### src/rtl/hub75_pkg.sv
// Shared definitions for the HUB75 panel scanner: scan states and the
// channel layout of a packed framebuffer word (R1,G1,B1,R2,G2,B2, MSB first).
package hub75_pkg;

  typedef enum logic [2:0] {
    IDLE     = 3'd0,
    PREFETCH = 3'd1,
    SHIFT    = 3'd2,
    BLANK    = 3'd3,
    LATCH    = 3'd4,
    DISPLAY  = 3'd5
  } state_t;

  localparam int NUM_CH = 6;
  localparam int CH_R1  = 0;
  localparam int CH_G1  = 1;
  localparam int CH_B1  = 2;
  localparam int CH_R2  = 3;
  localparam int CH_G2  = 4;
  localparam int CH_B2  = 5;

  // Bit offset of a channel field inside the packed word; R1 sits at the top.
  function automatic int field_lsb(input int ch, input int color_bits);
    return (NUM_CH - 1 - ch) * color_bits;
  endfunction

endpackage

### src/rtl/hub75_scanner.sv
// HUB75 panel scanner: shifts one bit plane of a row pair per pass out of a
// synchronous-read framebuffer, latches it and lights it for BASE_TICKS<<plane cycles.
module hub75_scanner
  import hub75_pkg::*;
#(
  parameter int COLS       = 64,
  parameter int ROW_PAIRS  = 16,
  parameter int COLOR_BITS = 4,
  parameter int BASE_TICKS = 8,
  localparam int ADDR_WIDTH = $clog2(COLS * ROW_PAIRS),
  localparam int DATA_WIDTH = 6 * COLOR_BITS,
  localparam int ROW_BITS   = $clog2(ROW_PAIRS)
) (
  input  logic                  clk,
  input  logic                  rst_n,
  input  logic                  enable,
  output logic [ADDR_WIDTH-1:0] rd_addr,
  input  logic [DATA_WIDTH-1:0] rd_data,
  output logic                  r1,
  output logic                  g1,
  output logic                  b1,
  output logic                  r2,
  output logic                  g2,
  output logic                  b2,
  output logic                  hub_clk,
  output logic                  hub_lat,
  output logic                  hub_oe_n,
  output logic [ROW_BITS-1:0]   hub_row,
  output logic                  frame_done
);

  localparam int COL_W   = (COLS > 1) ? $clog2(COLS) : 1;
  localparam int PLANE_W = (COLOR_BITS > 1) ? $clog2(COLOR_BITS) : 1;
  localparam int TICK_W  = $clog2(BASE_TICKS << (COLOR_BITS - 1)) + 1;

  state_t              state_r;
  logic [COL_W-1:0]    col_r;
  logic                phase_r;
  logic [PLANE_W-1:0]  plane_r;
  logic [ROW_BITS-1:0] rp_r;
  logic [TICK_W-1:0]   tick_r;

  logic                plane_last_s;
  logic                rp_last_s;
  logic                frame_wrap_s;
  logic [PLANE_W-1:0]  plane_nxt_s;
  logic [ROW_BITS-1:0] rp_nxt_s;
  logic [TICK_W-1:0]   tick_last_s;
  logic [5:0]          pix_s;

  function automatic logic plane_bit(input logic [DATA_WIDTH-1:0] word, input int ch,
                                     input int plane);
    logic [DATA_WIDTH-1:0] sh;
    sh = word >> (field_lsb(ch, COLOR_BITS) + plane);
    return sh[0];
  endfunction

  function automatic logic [ADDR_WIDTH-1:0] row_base(input logic [ROW_BITS-1:0] rp);
    return ADDR_WIDTH'(rp) * ADDR_WIDTH'(COLS);
  endfunction

  // Counter successors for the end of DISPLAY and the current plane's colour bits
  always_comb begin
    plane_last_s = (plane_r == PLANE_W'(COLOR_BITS - 1));
    rp_last_s    = (rp_r == ROW_BITS'(ROW_PAIRS - 1));
    frame_wrap_s = plane_last_s && rp_last_s;
    plane_nxt_s  = plane_last_s ? '0 : plane_r + PLANE_W'(1);
    rp_nxt_s     = plane_last_s ? (rp_last_s ? '0 : rp_r + ROW_BITS'(1)) : rp_r;
    tick_last_s  = (TICK_W'(BASE_TICKS) << plane_r) - TICK_W'(1);
    pix_s = {plane_bit(rd_data, CH_R1, int'(plane_r)), plane_bit(rd_data, CH_G1, int'(plane_r)),
             plane_bit(rd_data, CH_B1, int'(plane_r)), plane_bit(rd_data, CH_R2, int'(plane_r)),
             plane_bit(rd_data, CH_G2, int'(plane_r)), plane_bit(rd_data, CH_B2, int'(plane_r))};
  end

  // Scan sequencer; every panel-facing output is a register set for the state being entered
  always_ff @(posedge clk or negedge rst_n) begin
    if (!rst_n) begin
      state_r    <= IDLE;
      col_r      <= '0;
      phase_r    <= 1'b0;
      plane_r    <= '0;
      rp_r       <= '0;
      tick_r     <= '0;
      rd_addr    <= '0;
      {r1, g1, b1, r2, g2, b2} <= 6'b000000;
      hub_clk    <= 1'b0;
      hub_lat    <= 1'b0;
      hub_oe_n   <= 1'b1;
      hub_row    <= '0;
      frame_done <= 1'b0;
    end else begin
      frame_done <= 1'b0;
      case (state_r)
        IDLE: begin
          hub_oe_n <= 1'b1;
          hub_clk  <= 1'b0;
          hub_lat  <= 1'b0;
          // Address is issued on entry so column 0 data lands two cycles later
          if (enable) begin
            state_r <= PREFETCH;
            rd_addr <= row_base(rp_r);
          end else begin
            state_r <= IDLE;
          end
        end
        PREFETCH: begin
          col_r   <= '0;
          phase_r <= 1'b0;
          state_r <= SHIFT;
        end
        SHIFT: begin
          if (!phase_r) begin
            {r1, g1, b1, r2, g2, b2} <= pix_s;
            hub_clk <= 1'b0;
            phase_r <= 1'b1;
            if (col_r != COL_W'(COLS - 1)) begin
              rd_addr <= rd_addr + ADDR_WIDTH'(1);
            end
          end else begin
            hub_clk <= 1'b1;
            phase_r <= 1'b0;
            if (col_r == COL_W'(COLS - 1)) begin
              state_r <= BLANK;
            end else begin
              col_r <= col_r + COL_W'(1);
            end
          end
        end
        BLANK: begin
          hub_clk <= 1'b0;
          hub_lat <= 1'b1;
          hub_row <= rp_r;
          state_r <= LATCH;
        end
        LATCH: begin
          hub_lat  <= 1'b0;
          hub_oe_n <= 1'b0;
          tick_r   <= '0;
          state_r  <= DISPLAY;
        end
        DISPLAY: begin
          if (tick_r == tick_last_s) begin
            hub_oe_n   <= 1'b1;
            plane_r    <= plane_nxt_s;
            rp_r       <= rp_nxt_s;
            frame_done <= frame_wrap_s;
            if (enable) begin
              state_r <= PREFETCH;
              rd_addr <= row_base(rp_nxt_s);
            end else begin
              state_r <= IDLE;
            end
          end else begin
            tick_r <= tick_r + TICK_W'(1);
          end
        end
        default: begin
          hub_oe_n <= 1'b1;
          hub_clk  <= 1'b0;
          hub_lat  <= 1'b0;
          state_r  <= IDLE;
        end
      endcase
    end
  end

endmodule
### config.mk
export PLATFORM = asap7
export DESIGN_NAME = hub75_scanner
export DESIGN_NICKNAME = d
export VERILOG_FILES = /design/src/rtl/hub75_pkg.sv /design/src/rtl/hub75_scanner.sv
export SDC_FILE = /design/constraint.sdc
export NUM_CORES = 1
export LEC_CHECK = 0
export ABC_CLOCK_PERIOD_IN_PS = 600
export BUFFER_PORTS_ARGS = -buffer_cell BUFx2_ASAP7_75t_R
export CAP_MARGIN = 20
export CORE_UTILIZATION = 58
export CORNER = WC
export CTS_BUF_LIST = BUFx16f_ASAP7_75t_R
export CTS_CLUSTER_DIAMETER = 20
export DETAILED_ROUTE_END_ITERATION = 8
export GPL_TIMING_DRIVEN = 0
export PLACE_DENSITY_LB_ADDON = 0.05
export SYNTH_ARGS = -nofsm -noshare
export SYNTH_HDL_FRONTEND = slang
export SYNTH_SLANG_ARGS = --single-unit
export TNS_END_PERCENT = 100
### constraint.sdc
# times in ps, capacitances in fF
create_clock -name clk -period 600 [get_ports clk]
set_clock_uncertainty 5 [all_clocks]
set_input_delay 120 -clock clk [delete_from_list [all_inputs] [get_ports clk]]
set_output_delay 120 -clock clk [all_outputs]
set_load 0.5 [all_outputs]
==> results of run 1 <==
==> per-stage QoR <==
step / area [sq um] / setup slack, ps / instances / hold WS [ps] / util (%)
floorplan: 46.8 / 140 / 381 / 72.2 / -
global placement: 52.3 / 108 / 495 / 76.4 / 69.2
detailed placement: 52.6 / 108 / 497 / 77.4 / 69.7
CTS: 54.4 / 103 / 505 / 77.2 / 72.0
global route: 54.4 / 83.1 / 505 / 79.0 / 72.0
finish: 54.4 / 95.7 / 505 / 76.4 / 72.0
==> cells in the mapped netlist (6+ instances only) <==
cell,instances,area [sq um]
OA211x2_ASAP7_75t_R,21,2.45
AND4x1_ASAP7_75t_R,6,0.612
AO21x1_ASAP7_75t_R,7,0.612
NOR2x1_ASAP7_75t_R,11,0.962
AO32x1_ASAP7_75t_R,6,0.700
XNOR2x2_ASAP7_75t_R,6,0.962
NAND2x1_ASAP7_75t_R,26,2.27
BUFx2_ASAP7_75t_R,17,1.24
INVx1_ASAP7_75t_R,53,2.32
DFFASRHQNx1_ASAP7_75t_R,47,17.8
OR4x1_ASAP7_75t_R,6,0.612
OAI21x1_ASAP7_75t_R,16,1.87
AND3x1_ASAP7_75t_R,9,0.787
OR3x1_ASAP7_75t_R,34,2.97
AND2x2_ASAP7_75t_R,9,0.787
OA21x2_ASAP7_75t_R,14,1.43
==> where the power goes <==
part	total, mW	switching (mW)	internal (mW)
Sequential	0.0916	0.0139	0.0777
Combinational	0.139	0.0717	0.0672
Clock	0.0745	0.0282	0.0462
Total	0.306	0.114	0.191
==> worst paths after layout <==
kind / from / end / slack (ps) / cells past startpoint
min in group asynchronous: rst_n / tick_r[1] / 77 / 1
max in group asynchronous: rst_n / g1 / 367 / 3
setup / recovery: state_r[2] / rd_addr[4] / 96 / 6
setup reg to reg: state_r[2] / rd_addr[4] / 96 / 6
hold / removal: r1 / r1 / 76 / 1
hold reg to reg: r1 / r1 / 76 / 1
==> sequential cells by signal, indices dropped and copies added, names as in the netlist, 2 cells and up <==
signal	cells
col_r	6
hub_row	4
plane_r	2
rd_addr	10
rp_r	4
state_r	3
tick_r	7
==> cell type report <==
cell class | instances | area, sq um
multi-input combinational | 210 | 22.6
timing repair buffer | 52 | 4.02
fill | 426 | 21.1
tie | 47 | 2.06
sequential | 47 | 17.8
inverter | 54 | 2.38
tap | 64 | 1.87
clock inverter | 3 | 0.190
buffer | 23 | 1.91
clock buffer | 5 | 1.60
==> metal layers <==
metal | track usage (%) | part of all wire [%] | vias to the layer above
M1 | - | - | 1312
M2 | 23.3 | 36 | 1869
M3 | 20.2 | 50 | 225
M4 | 3.32 | 11 | 25
M5 | 2.56 | 2.7 | 0
M6 | 0 | 0 | 0
M7 | 0 | 0 | -
==> cell families (layout without fill, tap and decap cells) <==
logic type	Yosys count	count (layout)
flops	47	47
simple gates	114	114
other cells	1	47
compound gates	84	84
buf+inv	77	137
xor+xnor	11	11
fa+ha+maj	1	1
==> placed cells by master, fill, tap and decap left out, types with 2 or more instances in the layout <==
cell type,synthesis,routed
AO22x1_ASAP7_75t_R,3,3
AND3x1_ASAP7_75t_R,9,9
AO221x1_ASAP7_75t_R,2,2
XNOR2x2_ASAP7_75t_R,6,6
OA21x2_ASAP7_75t_R,14,14
OR4x1_ASAP7_75t_R,6,6
OR3x1_ASAP7_75t_R,34,34
OA211x2_ASAP7_75t_R,21,21
OAI22x1_ASAP7_75t_R,4,4
AND4x1_ASAP7_75t_R,6,6
NAND2x1_ASAP7_75t_R,26,26
AOI211x1_ASAP7_75t_R,4,4
DFFASRHQNx1_ASAP7_75t_R,47,47
INVx2_ASAP7_75t_R,1,2
AOI21x1_ASAP7_75t_R,3,3
NOR2x1_ASAP7_75t_R,11,11
XOR2x2_ASAP7_75t_R,5,5
INVx1_ASAP7_75t_R,53,54
OR5x1_ASAP7_75t_R,3,3
TIEHIx1_ASAP7_75t_R,1,47
BUFx6f_ASAP7_75t_R,2,3
OR2x2_ASAP7_75t_R,4,4
AND2x2_ASAP7_75t_R,9,9
OAI21x1_ASAP7_75t_R,16,16
BUFx2_ASAP7_75t_R,17,67
AO21x1_ASAP7_75t_R,7,7
AND5x1_ASAP7_75t_R,2,2
BUFx3_ASAP7_75t_R,3,3
AO32x1_ASAP7_75t_R,6,6
BUFx16f_ASAP7_75t_R,0,5
==> impl.org, run 1 <==
** Global route
- Entering global routing, the biggest net connects 19 pins.
- The first global-routing pass estimated 1510 microns of wire.
- Number of global-route vias before repair :: 3279
- After global routing the overflow that remains totals 0.
- Global routing consumed, over all layers together, 10.1% of the routing resources.

** STA
- Final count of pins violating max slew :: 0
- Shortest clock period the worst path allows after layout :: between 500 and 600 ps
- Setup repair after global routing left no endpoint under its margin.
- Number of setup violations in the final report :: 0
- Slew Limit Headroom :: 59.0%
- Final period util :: 84.0%
- Setup Total Neg Slack :: 0 ps
- Based on the critical path, the design can be clocked at up to 1980 MHz.
- At the pin with the least slew margin, the transition time is 131 ps.
- Endpoints failing hold :: 0

** Worst setup path
- Among all stages on the critical path, the largest delay is contributed by DFFASRHQNx1_ASAP7_75t_R.
- Number of buffers and inverters on the critical path :: 2
- In this design, the stage delay of the slowest critical-path cell is 128 ps.
- Type of the setup path with the least slack :: reg2reg
- Along the worst path, the maximum fanout reaches 8.
- Top cell by count, worst path :: AO32x1_ASAP7_75t_R
- Arr. time, crit path :: 524 ps
- Traced cell by cell, the critical path runs through INVx1, AND3x4, AO32x1, AND3x1, AO32x1, BUFx2.
- Type of element capturing the critical path :: register
- Crit path required time :: 620 ps
- Crit path max-delay family :: simple AND/OR/NAND/NOR gates
- Type of element launching the critical path :: register

** Synth
- Synthesized netlist cell count :: 335
- Number of warnings printed during yosys synthesis :: 1
- Sequential area share after synthesis :: between 30% and 40%
- After synthesis, the largest family of logic cells by area is simple AND/OR/NAND/NOR gates.
- In the synthesized netlist the async set-or-reset flop fraction comes to 100%.
- Fraction of the mapped netlist area in compound gates :: 22.7%
- After Yosys synthesis, XOR and XNOR cells account for roughly 3.9% of the synthesized area.
- Avg Synthesized Cell Area :: 0.134 sq um
- Summing the areas of all and, or, nand and nor instances in the mapped netlist gives 23.5% of the synthesized area.
- Primary flip-flop cell chosen by synthesis mapping :: DFFASRHQNx1_ASAP7_75t_R
- Counting flops and latches in the post-synthesis netlist gives 47.
- After Yosys synthesis, full adders, half adders and majority gates account for less than 1% of the synthesized area.
- Total standard cell area after synthesis :: roughly 45 sq um
- Synth unique cells :: 39

** CTS
- Once the clock tree was built, the resizer swapped 0 gates to a different size.
- At the later pin of the worst-skew pair, clock insertion delay measures 57 ps.
- Number of buffers between clock root and the deepest sink :: 2
- Number of levels the H-tree was split into :: 2
- Clock Sinks :: 47
- Clock tree from TritonCTS :: built
- Post-CTS Repair Setup Buffers :: 0
- The number of clock buffers added by TritonCTS is 5.
- Root Buffer Master :: BUFx16f_ASAP7_75t_R
- Clock slew at reported path FFs :: 16 ps
- Quantity of hold-fixing buffers added after cts :: 0

** Route
- First-pass DRT Iterations :: 4
- Detailed routing inserted a total of 3431 vias.
- After detailed routing, the number of remaining DRC violations is 0.
- Routed wire length :: a little under 900 microns
- Detailed routing placed a total of between 400 and 500 microns of wire on M3.
- Routed WL per cell :: ~1.8 microns
- Drt initial violations :: 95
- For this block, wires on M2 add up to 318 microns.
- Detailed-route vias per instance :: 6.79
- In this run the remaining antenna-violating nets after routing total 0.
- M4 Wirelength :: 102 microns

** Floorplanning
- Starting density of the core :: 59.2%
- Number of top-level pins :: 51
- Floorplan Core Area :: 75.6 sq um
- Total number of placement rows :: 32
- In this run the horizontal extent of the chip is 10.8 microns.
- Total die area :: approximately 120 sq um
- Vertical die dimension :: about 11 microns

** Power and ir drop
- Worst ir drop on vdd :: 2390 uV
- Static Leakage :: 600 nW
- Dividing total power by cell area gives a power density of 5610 nW/um^2.
- Sum of internal, switching and leakage power :: 0.306 mW

** Layout
- Synthesis-to-finish area growth :: 21.7%
- Net total in the final layout :: about 470
- Of the cells placed in the final design, the portion with a size suffix greater than 1 is 33.6%.
- The number of antenna diodes in the final layout is 0.

** Min path
- Worst hold path type :: reg2reg

** Job
- Max cap viols :: 0

** Place
- Sum of net half-perimeters after detailed placement :: roughly 700 microns
- Buffers placed on the I/O ports in this run total 50.
- Routability-driven placement finished with a final weighted congestion of around 0.55.

** Outcome
- The run finished with clean final reports.
Power figures use the tool's default switching activity.
==> inputs of run 2 (changes only) <==
ABC_AREA = 1   (was default)
ABC_CLOCK_PERIOD_IN_PS = 510   (was 600)
clock period = 510 ps   (was 600 ps; I/O delays follow)
==> run 2 against run 1 <==
First-iteration DRC count shrank 13%. Wire length shrank 5.7%. Largest cell class unchanged. Clock power grew 14%. Utilization shrank 0.91 points.
==> impl.org, run 2 <==
** Worst setup path
- Type of the setup path with the least slack :: reg2reg (unchanged)
- The type of origin of the critical path was a register (unchanged).
- Arr. time, crit path :: 501 ps (was 524 ps)
- The destination of the worst register-to-register timing path is rd_addr[6] (was rd_addr[4]).
- The capturing element type of the critical path is a register (unchanged).
- Largest driver fanout on the critical path :: 10 (was 8)
- The depth of the most critical reg-to-reg path was 8 (was 6).
- CP Capture Point :: rd_addr[6] (was rd_addr[4])
- The register-to-register setup slack is 26 ps (was 96 ps).
- The launch point of the critical path was state_r[1] (was state_r[2]).
- The required time of the critical path is 527 ps (was 620 ps).
- Startpoint of the lowest-slack register-to-register path :: state_r[1] (was state_r[2])

** Synth
- Commonest cells in the netlist :: DFFASRHQNx1_ASAP7_75t_R, INVx1_ASAP7_75t_R, NAND2x1_ASAP7_75t_R (was INVx1_ASAP7_75t_R, DFFASRHQNx1_ASAP7_75t_R, OR3x1_ASAP7_75t_R)
- The number of warnings reported in the yosys synthesis log came to 1 (unchanged).
- The main flop type after synthesis is DFFASRHQNx1_ASAP7_75t_R (unchanged).
- The library cell with the largest summed area after synthesis is DFFASRHQNx1_ASAP7_75t_R (unchanged).
- Leading cell type by number of instances after synthesis :: DFFASRHQNx1_ASAP7_75t_R (was INVx1_ASAP7_75t_R)
- Fraction of the mapped netlist area in compound gates :: 24.0% (was 22.7%)
- The synthesized-area fraction occupied by xor and xnor cells was 3.76% (was 3.94%).
- Area contributors post-synth: DFFASRHQNx1_ASAP7_75t_R, NAND2x1_ASAP7_75t_R, OAI21x1_ASAP7_75t_R (was DFFASRHQNx1_ASAP7_75t_R, OR3x1_ASAP7_75t_R, OA211x2_ASAP7_75t_R).
- Synthesized netlist cell count :: 348 (was 335)
- The combinational family with the most area after synthesis is simple AND/OR/NAND/NOR gates (unchanged).
- Yosys reg bits :: 47 (unchanged)
- The netlist area before placement is 46.9 sq um (was 44.7 sq um).
- The adder-cell area share of the yosys netlist was 0% (was 0.293%).
- The proportion of netlist area held by the largest area contributor came to 38.0% (was 39.8%).
- The register area share after synthesis came to 38.0% (was 39.8%).
- The number of distinct library cells after synthesis was 31 (was 39).
- Avg Synthesized Cell Area :: 0.135 sq um (was 0.134 sq um)
- The share of flip-flops with an asynchronous set or reset after synthesis came to 100% (unchanged).
- The fraction of the mapped netlist area in simple logic gates came to 26.4% (was 23.5%).

** STA
- The summed negative setup slack over all endpoints came to 0 ps (unchanged).
- The achievable clock frequency was 2070 MHz (was 1980 MHz).
- Unrepaired setup endpoints after global routing: no (unchanged).
- Worst Max-Slew Pin Slew :: 185 ps (was 131 ps)
- Final period util :: 94.9% (was 84.0%)
- The number of setup violations in the final report was 0 (unchanged).
- Endpoints failing hold :: 0 (unchanged)
- The relative max-transition margin came to 42.2% (was 59.0%).
- The final max-slew violation count is 0 (unchanged).
- Shortest clock period the worst path allows after layout :: 484 ps (was 504 ps)

** Floorplanning
- Floorplan Core Area :: 79.9 sq um (was 75.6 sq um)
- The horizontal die dimension was 11.0 microns (was 10.8 microns).
- The die outline area was 121 sq um (was 116 sq um).
- The starting utilization of the core area came to 58.7% (was 59.2%).
- The floorplan row count is 33 (was 32).
- The count of boundary I/O pins came to 51 (unchanged).
- The height of the chip was 11.0 microns (was 10.8 microns).

** Min path
- The worst min-delay path category was in2async (was reg2reg).

** Global route
- The combined global-route utilization of all metal layers was 8.84% (was 10.1%).
- The first-pass GRT wire length is 1420 microns (was 1510 microns).
- Number of global-route vias before repair :: 3087 (was 3279)
- The overall overflow remaining after global route was 0 (unchanged).
- The largest net degree at the start of global routing is 19 (unchanged).

** CTS
- The number of buffers on the longest clock path is 2 (unchanged).
- The CTS tree is built (unchanged).
- Clock Sinks :: 47 (unchanged)
- Number of levels the H-tree was split into :: 2 (unchanged)
- The cell at the root of the clock tree was BUFx16f_ASAP7_75t_R (unchanged).
- The number of buffers added by the clock tree synthesis step was 5 (unchanged).
- Clock slew at reported path FFs :: 16 ps (about the same)
- Worst-Skew Late Latency :: 57 ps (about the same)

** Layout
- The finished layout cell area is 56.8 sq um (was 54.4 sq um).
- Highest-count cells in the layout ignoring fill and taps :: BUFx2_ASAP7_75t_R, INVx1_ASAP7_75t_R, DFFASRHQNx1_ASAP7_75t_R, TIEHIx1_ASAP7_75t_R, NAND2x1_ASAP7_75t_R (was BUFx2_ASAP7_75t_R, INVx1_ASAP7_75t_R, DFFASRHQNx1_ASAP7_75t_R, TIEHIx1_ASAP7_75t_R, OR3x1_ASAP7_75t_R)
- Share of cells above drive strength 1 :: 26.4% (was 33.6%)
- Largest registers: rd_addr x10, tick_r x7, col_r x6 (unchanged).
- The area occupied by multi-input gates was 25.4 sq um (was 22.6 sq um).
- The final cell count without fillers was 521 (was 505).
- The storage element area was 17.8 sq um (unchanged).
- The number of filler cells placed in the layout is 440 (was 426).
- The flip-flop count of the largest register after layout came to 10 (unchanged).
- The area added between synthesis and finish is 21.1% (was 21.7%).
- The most frequent standard cell in the layout excluding fill and tap cells is BUFx2_ASAP7_75t_R (unchanged).
- The number of inserted diodes is 0 (unchanged).
- Net total in the final layout :: 482 (was 467)
- The register name with the most flops was rd_addr (unchanged).

** Power and ir drop
- Static Leakage :: 627 nW (was 600 nW)
- The power per unit of standard cell area was 5960 nW/um^2 (was 5610 nW/um^2).
- Sum of internal, switching and leakage power :: 0.339 mW (was 0.306 mW)
- The maximum vdd drop is 2490 uV (was 2390 uV).

** Place
- The quantity of I/O buffers inserted on ports was 50 (unchanged).
- The post-place instance area was 54.9 sq um (was 52.6 sq um).
- The total placed cells including tap cells came to 512 (was 497).
- Gp weighted congestion :: 0.534 (was 0.546)
- The detailed placer's ending HPWL was 665 microns (was 686 microns).

** Route
- The DRC violations left is 0 (unchanged).
- The remaining antenna violation count after routing was 0 (unchanged).
- DR WL M3 :: 431 microns (was 446 microns)
- Overall via count from detail_route :: 3277 (was 3431)
- Detailed-route vias per instance :: 6.29 (was 6.79)
- Routed WL per cell :: 1.61 microns (was 1.77 microns)
- The number of design-rule violations left by the first detailed-router iteration came to 83 (was 95).
- The final wirelength is 841 microns (was 892 microns).
- The total routed wire length on the M2 layer was 311 microns (was 318 microns).
- M4 Wirelength :: 76 microns (was 102 microns)
- First-pass DRT Iterations :: 3 (was 4)

** Job
- The number of maximum-capacitance violations is 0 (unchanged).

** Outcome
- Result of the run: finished, final reports clean (unchanged).
[run 2: cell types whose count changed after synthesis, sizes merged, moves of 17 or more]
cell and delta:
AOI21 +21, OAI21 +17, NOR2 +29, OR3 -31
NAND2 +24, OA211 -21
[run 2: how the worst min path moves through the flow]
stage / to / slack (ps) / cells past startpoint
final: r1 / 60 / 1
after detailed placement: hub_oe_n / 80 / 1
after global routing: r1 / 61 / 1
after global placement: col_r[5] / 80 / 1
after floorplan: hub_oe_n / 54 / 0
after CTS: r1 / 62 / 1
[run 2: timing repair]
action	CTS	global route
setup buffers	2	0
setup endpoints to repair	1	0
gates resized for setup	0	0
hold buffers	0	0
[run 2: cells by family (layout without fill, tap and decap cells)]
logic type             count (synthesis)  count (layout)
AO/OA/AOI/OAI                         96              96
buffers and inverters                 65             126
other                                  1              47
AND/OR/NAND/NOR                      128             128
flip-flops                            47              47
XOR/XNOR                              11              11
[run 2: cell type report]
cell class	instances	area share, %
buffer	12	2.10
clock buffer	5	2.82
clock inverter	2	0.205
inverter	53	4.36
multi-input combinational	235	44.7
sequential	47	31.4
tap	66	3.39
tie	47	3.62
timing repair buffer	54	7.47
[run 2: power breakdown]
group | leakage (nW) | switching, mW | internal, mW | total (mW)
logic | 496 | 0.0966 | 0.0568 | 0.154
clock network | 36.8 | 0.0312 | 0.0538 | 0.0850
registers | 94.6 | 0.0146 | 0.0851 | 0.0998
total | 627 | 0.142 | 0.196 | 0.339
[run 2: worst max-delay path, stage by stage, from the launching register on]
cell and delay [ps]:
DFFASRHQNx1_ASAP7_75t_R 119, INVx2_ASAP7_75t_R 34, NAND3x2_ASAP7_75t_R 44, NOR2x2_ASAP7_75t_R 38, NOR2x2_ASAP7_75t_R 24, OAI21x1_ASAP7_75t_R 67, NOR2x2_ASAP7_75t_R 52, INVx3_ASAP7_75t_R 38
OAI21x1_ASAP7_75t_R 25
[run 2: metal layers]
| layer | track usage [%] | vias up | part of all wire [%] |
|---|---|---|---|
| M7 | 0 | - | 0 |
| M6 | 0 | 0 | 0 |
| M5 | 2.20 | 0 | 2.6 |
| M4 | 2.38 | 23 | 9.0 |
| M3 | 18.4 | 159 | 51 |
| M2 | 20.0 | 1812 | 37 |
| M1 | - | 1283 | - |
[run 2: metrics by stage]
step                      setup WS (ps)  hold slack [ps]  util, %
final                              26.0             59.7     71.1
after global routing               3.22             60.8     71.1
after CTS                          25.5             61.7     71.1
after detailed placement          0.523             80.3     68.7
after global placement             6.33             79.6     68.2
after floorplan                    49.4             54.2        -
==> inputs of run 3 (changes only) <==
CORE_UTILIZATION = 50   (was 58)
MAX_ROUTING_LAYER = M5   (was default)
==> run 3 against run 2 <==
Sequential share of layout area down 0.35 points. Global-route usage up 1.4 points. Non-clock buffer count up 4. Flip-flop and latch count unchanged. First-iteration DRC count down 58%. Critical path depth up 1. Register-to-register slack about the same. Power up 2.4%. Count of clock-buffer cells in the layout unchanged. Combinational power up 3%.
==> impl.org, run 3 (same netlist as run 2, synthesis figures left out) <==
** Power and ir drop
- Relative contribution of the clock network to total power :: 25.6% (was 25.1%)
- The sequential cell fraction of total power was 28.9% (was 29.5%).
- Share of total power in combinational logic :: 45.5% (was 45.4%)
- The switching power share of the total came to 42.2% (was 42.1%).
- Static Leakage :: 637 nW (was 627 nW)
- The internal power of the cells was 0.200 mW (was 0.196 mW).
- Cell Pwr Density :: 6040 nW/um^2 (was 5960 nW/um^2)
- The switching power came to 0.146 mW (was 0.142 mW).
- Worst ir drop on vdd :: 2720 uV (was 2490 uV)

** Floorplanning
- The floorplan row count came to 35 (was 33).
- The horizontal die dimension came to 11.7 microns (was 11.0 microns).
- The height of the chip is 11.7 microns (was 11.0 microns).
- The starting utilization of the core area is 51.6% (was 58.7%).
- The area of the placeable core came to 90.8 sq um (was 79.9 sq um).
- The count of boundary I/O pins came to 51 (unchanged).
- The die outline area came to 137 sq um (was 121 sq um).

** CTS
- The clock sink total came to 47 (unchanged).
- The CTS tree is built (unchanged).
- The clock insertion delay at the later pin of the skew report came to 57 ps (about the same).
- The clock transition at the registers of the reported paths came to 17 ps (was 16 ps).
- The H-tree depth was 2 (unchanged).
- The number of buffers added by the clock tree synthesis step is 5 (unchanged).
- The cell at the root of the clock tree was BUFx16f_ASAP7_75t_R (unchanged).
- The total of cells resized after clock tree synthesis came to 0 (unchanged).
- The number of buffers on the longest clock path was 2 (unchanged).

** STA
- The summed negative setup slack over all endpoints is 0 ps (unchanged).
- The final worst hold slack is 50.6 ps (was 59.7 ps).
- Unrepaired setup endpoints after global routing: no (unchanged).
- The number of endpoints with negative hold slack in the final report was 0 (unchanged).
- The transition time of the tightest slew-check pin was 107 ps (was 185 ps).
- The post-route fraction of the period consumed by the critical path was 94.8% (was 94.9%).
- The achievable clock frequency was 2070 MHz (about the same).
- Final count of pins violating max slew :: 0 (unchanged)
- Slew Limit Headroom :: 66.5% (was 42.2%)
- The clock period minus final worst setup slack was 483 ps (was 484 ps).
- Number of setup violations in the final report :: 0 (unchanged)

** Layout
- The flip-flop count of the largest register after layout is 10 (unchanged).
- Antenna diodes :: 0 (unchanged)
- The register name with the most flops was rd_addr (unchanged).
- Synthesis-to-finish area growth :: 22.5% (was 21.1%)
- Largest registers :: rd_addr x10, tick_r x7, col_r x6 (unchanged)
- Most common cell after layout, fill and taps aside :: BUFx2_ASAP7_75t_R (unchanged)
- The share of final-layout standard cells stronger than drive strength 1 was 27.4% (was 26.4%).
- Highest-count cells in the layout ignoring fill and taps: BUFx2_ASAP7_75t_R, DFFASRHQNx1_ASAP7_75t_R, TIEHIx1_ASAP7_75t_R (was BUFx2_ASAP7_75t_R, INVx1_ASAP7_75t_R, DFFASRHQNx1_ASAP7_75t_R, TIEHIx1_ASAP7_75t_R, NAND2x1_ASAP7_75t_R).
- The layout net count is 486 (was 482).
- The number of filler cells placed in the layout is 544 (was 440).

** Worst setup path
- Type of element capturing the critical path :: register (unchanged)
- Type of the setup path with the least slack :: reg2reg (unchanged)
- Setup slack on the worst flop-to-flop path :: 27 ps (was 26 ps)
- Launch point of the critical path :: state_r[0] (was state_r[1])
- The maximum fanout encountered on the critical timing path is 10 (unchanged).
- The type of origin of the critical path is a register (unchanged).
- The required time of the critical path was 527 ps (about the same).
- Startpoint of the lowest-slack register-to-register path :: state_r[0] (was state_r[1])
- The depth of the most critical reg-to-reg path is 9 (was 8).
- Arr. time, crit path :: 501 ps (about the same)

** Route
- The average wire length per cell after detail routing came to 1.61 microns (about the same).
- The number of design-rule violations left by the first detailed-router iteration came to 35 (was 83).
- DRC Markers :: 0 (unchanged)
- Overall via count from detail_route :: 3199 (was 3277)
- First-pass DRT Iterations :: 3 (unchanged)
- Routed wire length :: 854 microns (was 841 microns)
- The number of vias per cell is 6.04 (was 6.29).
- Number of nets with antenna violations after detailed routing :: 0 (unchanged)

** Place
- # port buffers :: 50 (unchanged)
- Gp weighted congestion :: 0.571 (was 0.534)
- The detailed placer's ending HPWL was 663 microns (was 665 microns).

** Min path
- Worst hold path type :: in2async (unchanged)

** Global route
- Wire length of the first global-routing pass :: 1410 microns (was 1420 microns)
- The combined global-route utilization of all metal layers was 10.3% (was 8.84%).
- Number of global-route vias before repair :: 3094 (was 3087)
- The largest net degree at the start of global routing came to 20 (was 19).
- The overall overflow remaining after global route came to 0 (unchanged).

** Job
- The number of maximum-capacitance violations came to 0 (unchanged).

** Outcome
- Result of the run :: finished, final reports clean (unchanged)
## run 3: cell count changes in the layout (fill, tap and decap cells not counted)
cell,delta
BUFx6f_ASAP7_75t_R,-1
INVx4_ASAP7_75t_R,+2
INVx1_ASAP7_75t_R,-1
BUFx2_ASAP7_75t_R,+4
BUFx12f_ASAP7_75t_R,+1
INVx3_ASAP7_75t_R,-1
INVx2_ASAP7_75t_R,+1
## run 3: per-layer routing
| layer | track usage, % | vias up | routed length (microns) |
|---|---|---|---|
| M1 | - | 1292 | - |
| M2 | 18.5 | 1768 | 352 |
| M3 | 16.2 | 121 | 425 |
| M4 | 1.68 | 18 | 57 |
| M5 | 1.90 | 0 | 19 |
| M6 | - | 0 | 0 |
| M7 | - | - | 0 |
## run 3: final timing paths
path / end
max reg2reg: rd_addr[6]
max in group asynchronous: hub_oe_n
min: rd_addr[5]
min reg2reg: col_r[5]
max: rd_addr[6]
min in group clk: col_r[5]
## run 3: critical path: stages, from the launching register on
cell	delay [ps]
DFFASRHQNx1_ASAP7_75t_R	119
INVx3_ASAP7_75t_R	31
NAND2x2_ASAP7_75t_R	36
NOR2x1_ASAP7_75t_R	44
INVx1_ASAP7_75t_R	32
BUFx3_ASAP7_75t_R	57
NAND2x1_ASAP7_75t_R	39
OAI22x1_ASAP7_75t_R	33
NOR2x1_ASAP7_75t_R	29
OAI21x1_ASAP7_75t_R	22
## run 3: cell type report
class	count	area [sq um]	area share [%]
multi-input cells	235	25.4	44.2
flip-flops and latches	47	17.8	31.0
repair buffers	58	4.65	8.10
inverters	53	2.48	4.31
tie cells	47	2.06	3.58
well taps	70	2.04	3.55
clock buffers	5	1.60	2.79
plain buffers	12	1.20	2.08
clock inverters	3	0.233	0.406
## run 3: repair_timing
item	in CTS	in global routing
setup endpoints to repair	1	1
cloned	0	0
hold endpoints to repair	0	0
hold buffers	0	0
setup buffers	3	3
## run 3: power by group through the flow
stage	logic (mW)	registers, mW	clock network (mW)
2_1_floorplan	0.123	0.0996	0
3_3_place_gp	0.151	0.101	0
3_5_place_dp	0.154	0.101	0
4_1_cts	0.156	0.100	0.0902
5_1_grt	0.168	0.101	0.0927
6_report	0.158	0.100	0.0888
## run 3: metrics by stage
step	power [mW]	util (%)	cell area (sq um)	setup WS, ps	std cells
floorplan	0.223	-	48.9	49.4	394
global placement	0.252	60.1	54.6	2.64	514
global route	0.362	63.2	57.4	12.3	530
CTS	0.346	63.0	57.2	14.9	527
detailed placement	0.255	60.7	55.1	-2.15	516
finish	0.347	63.2	57.4	26.7	530
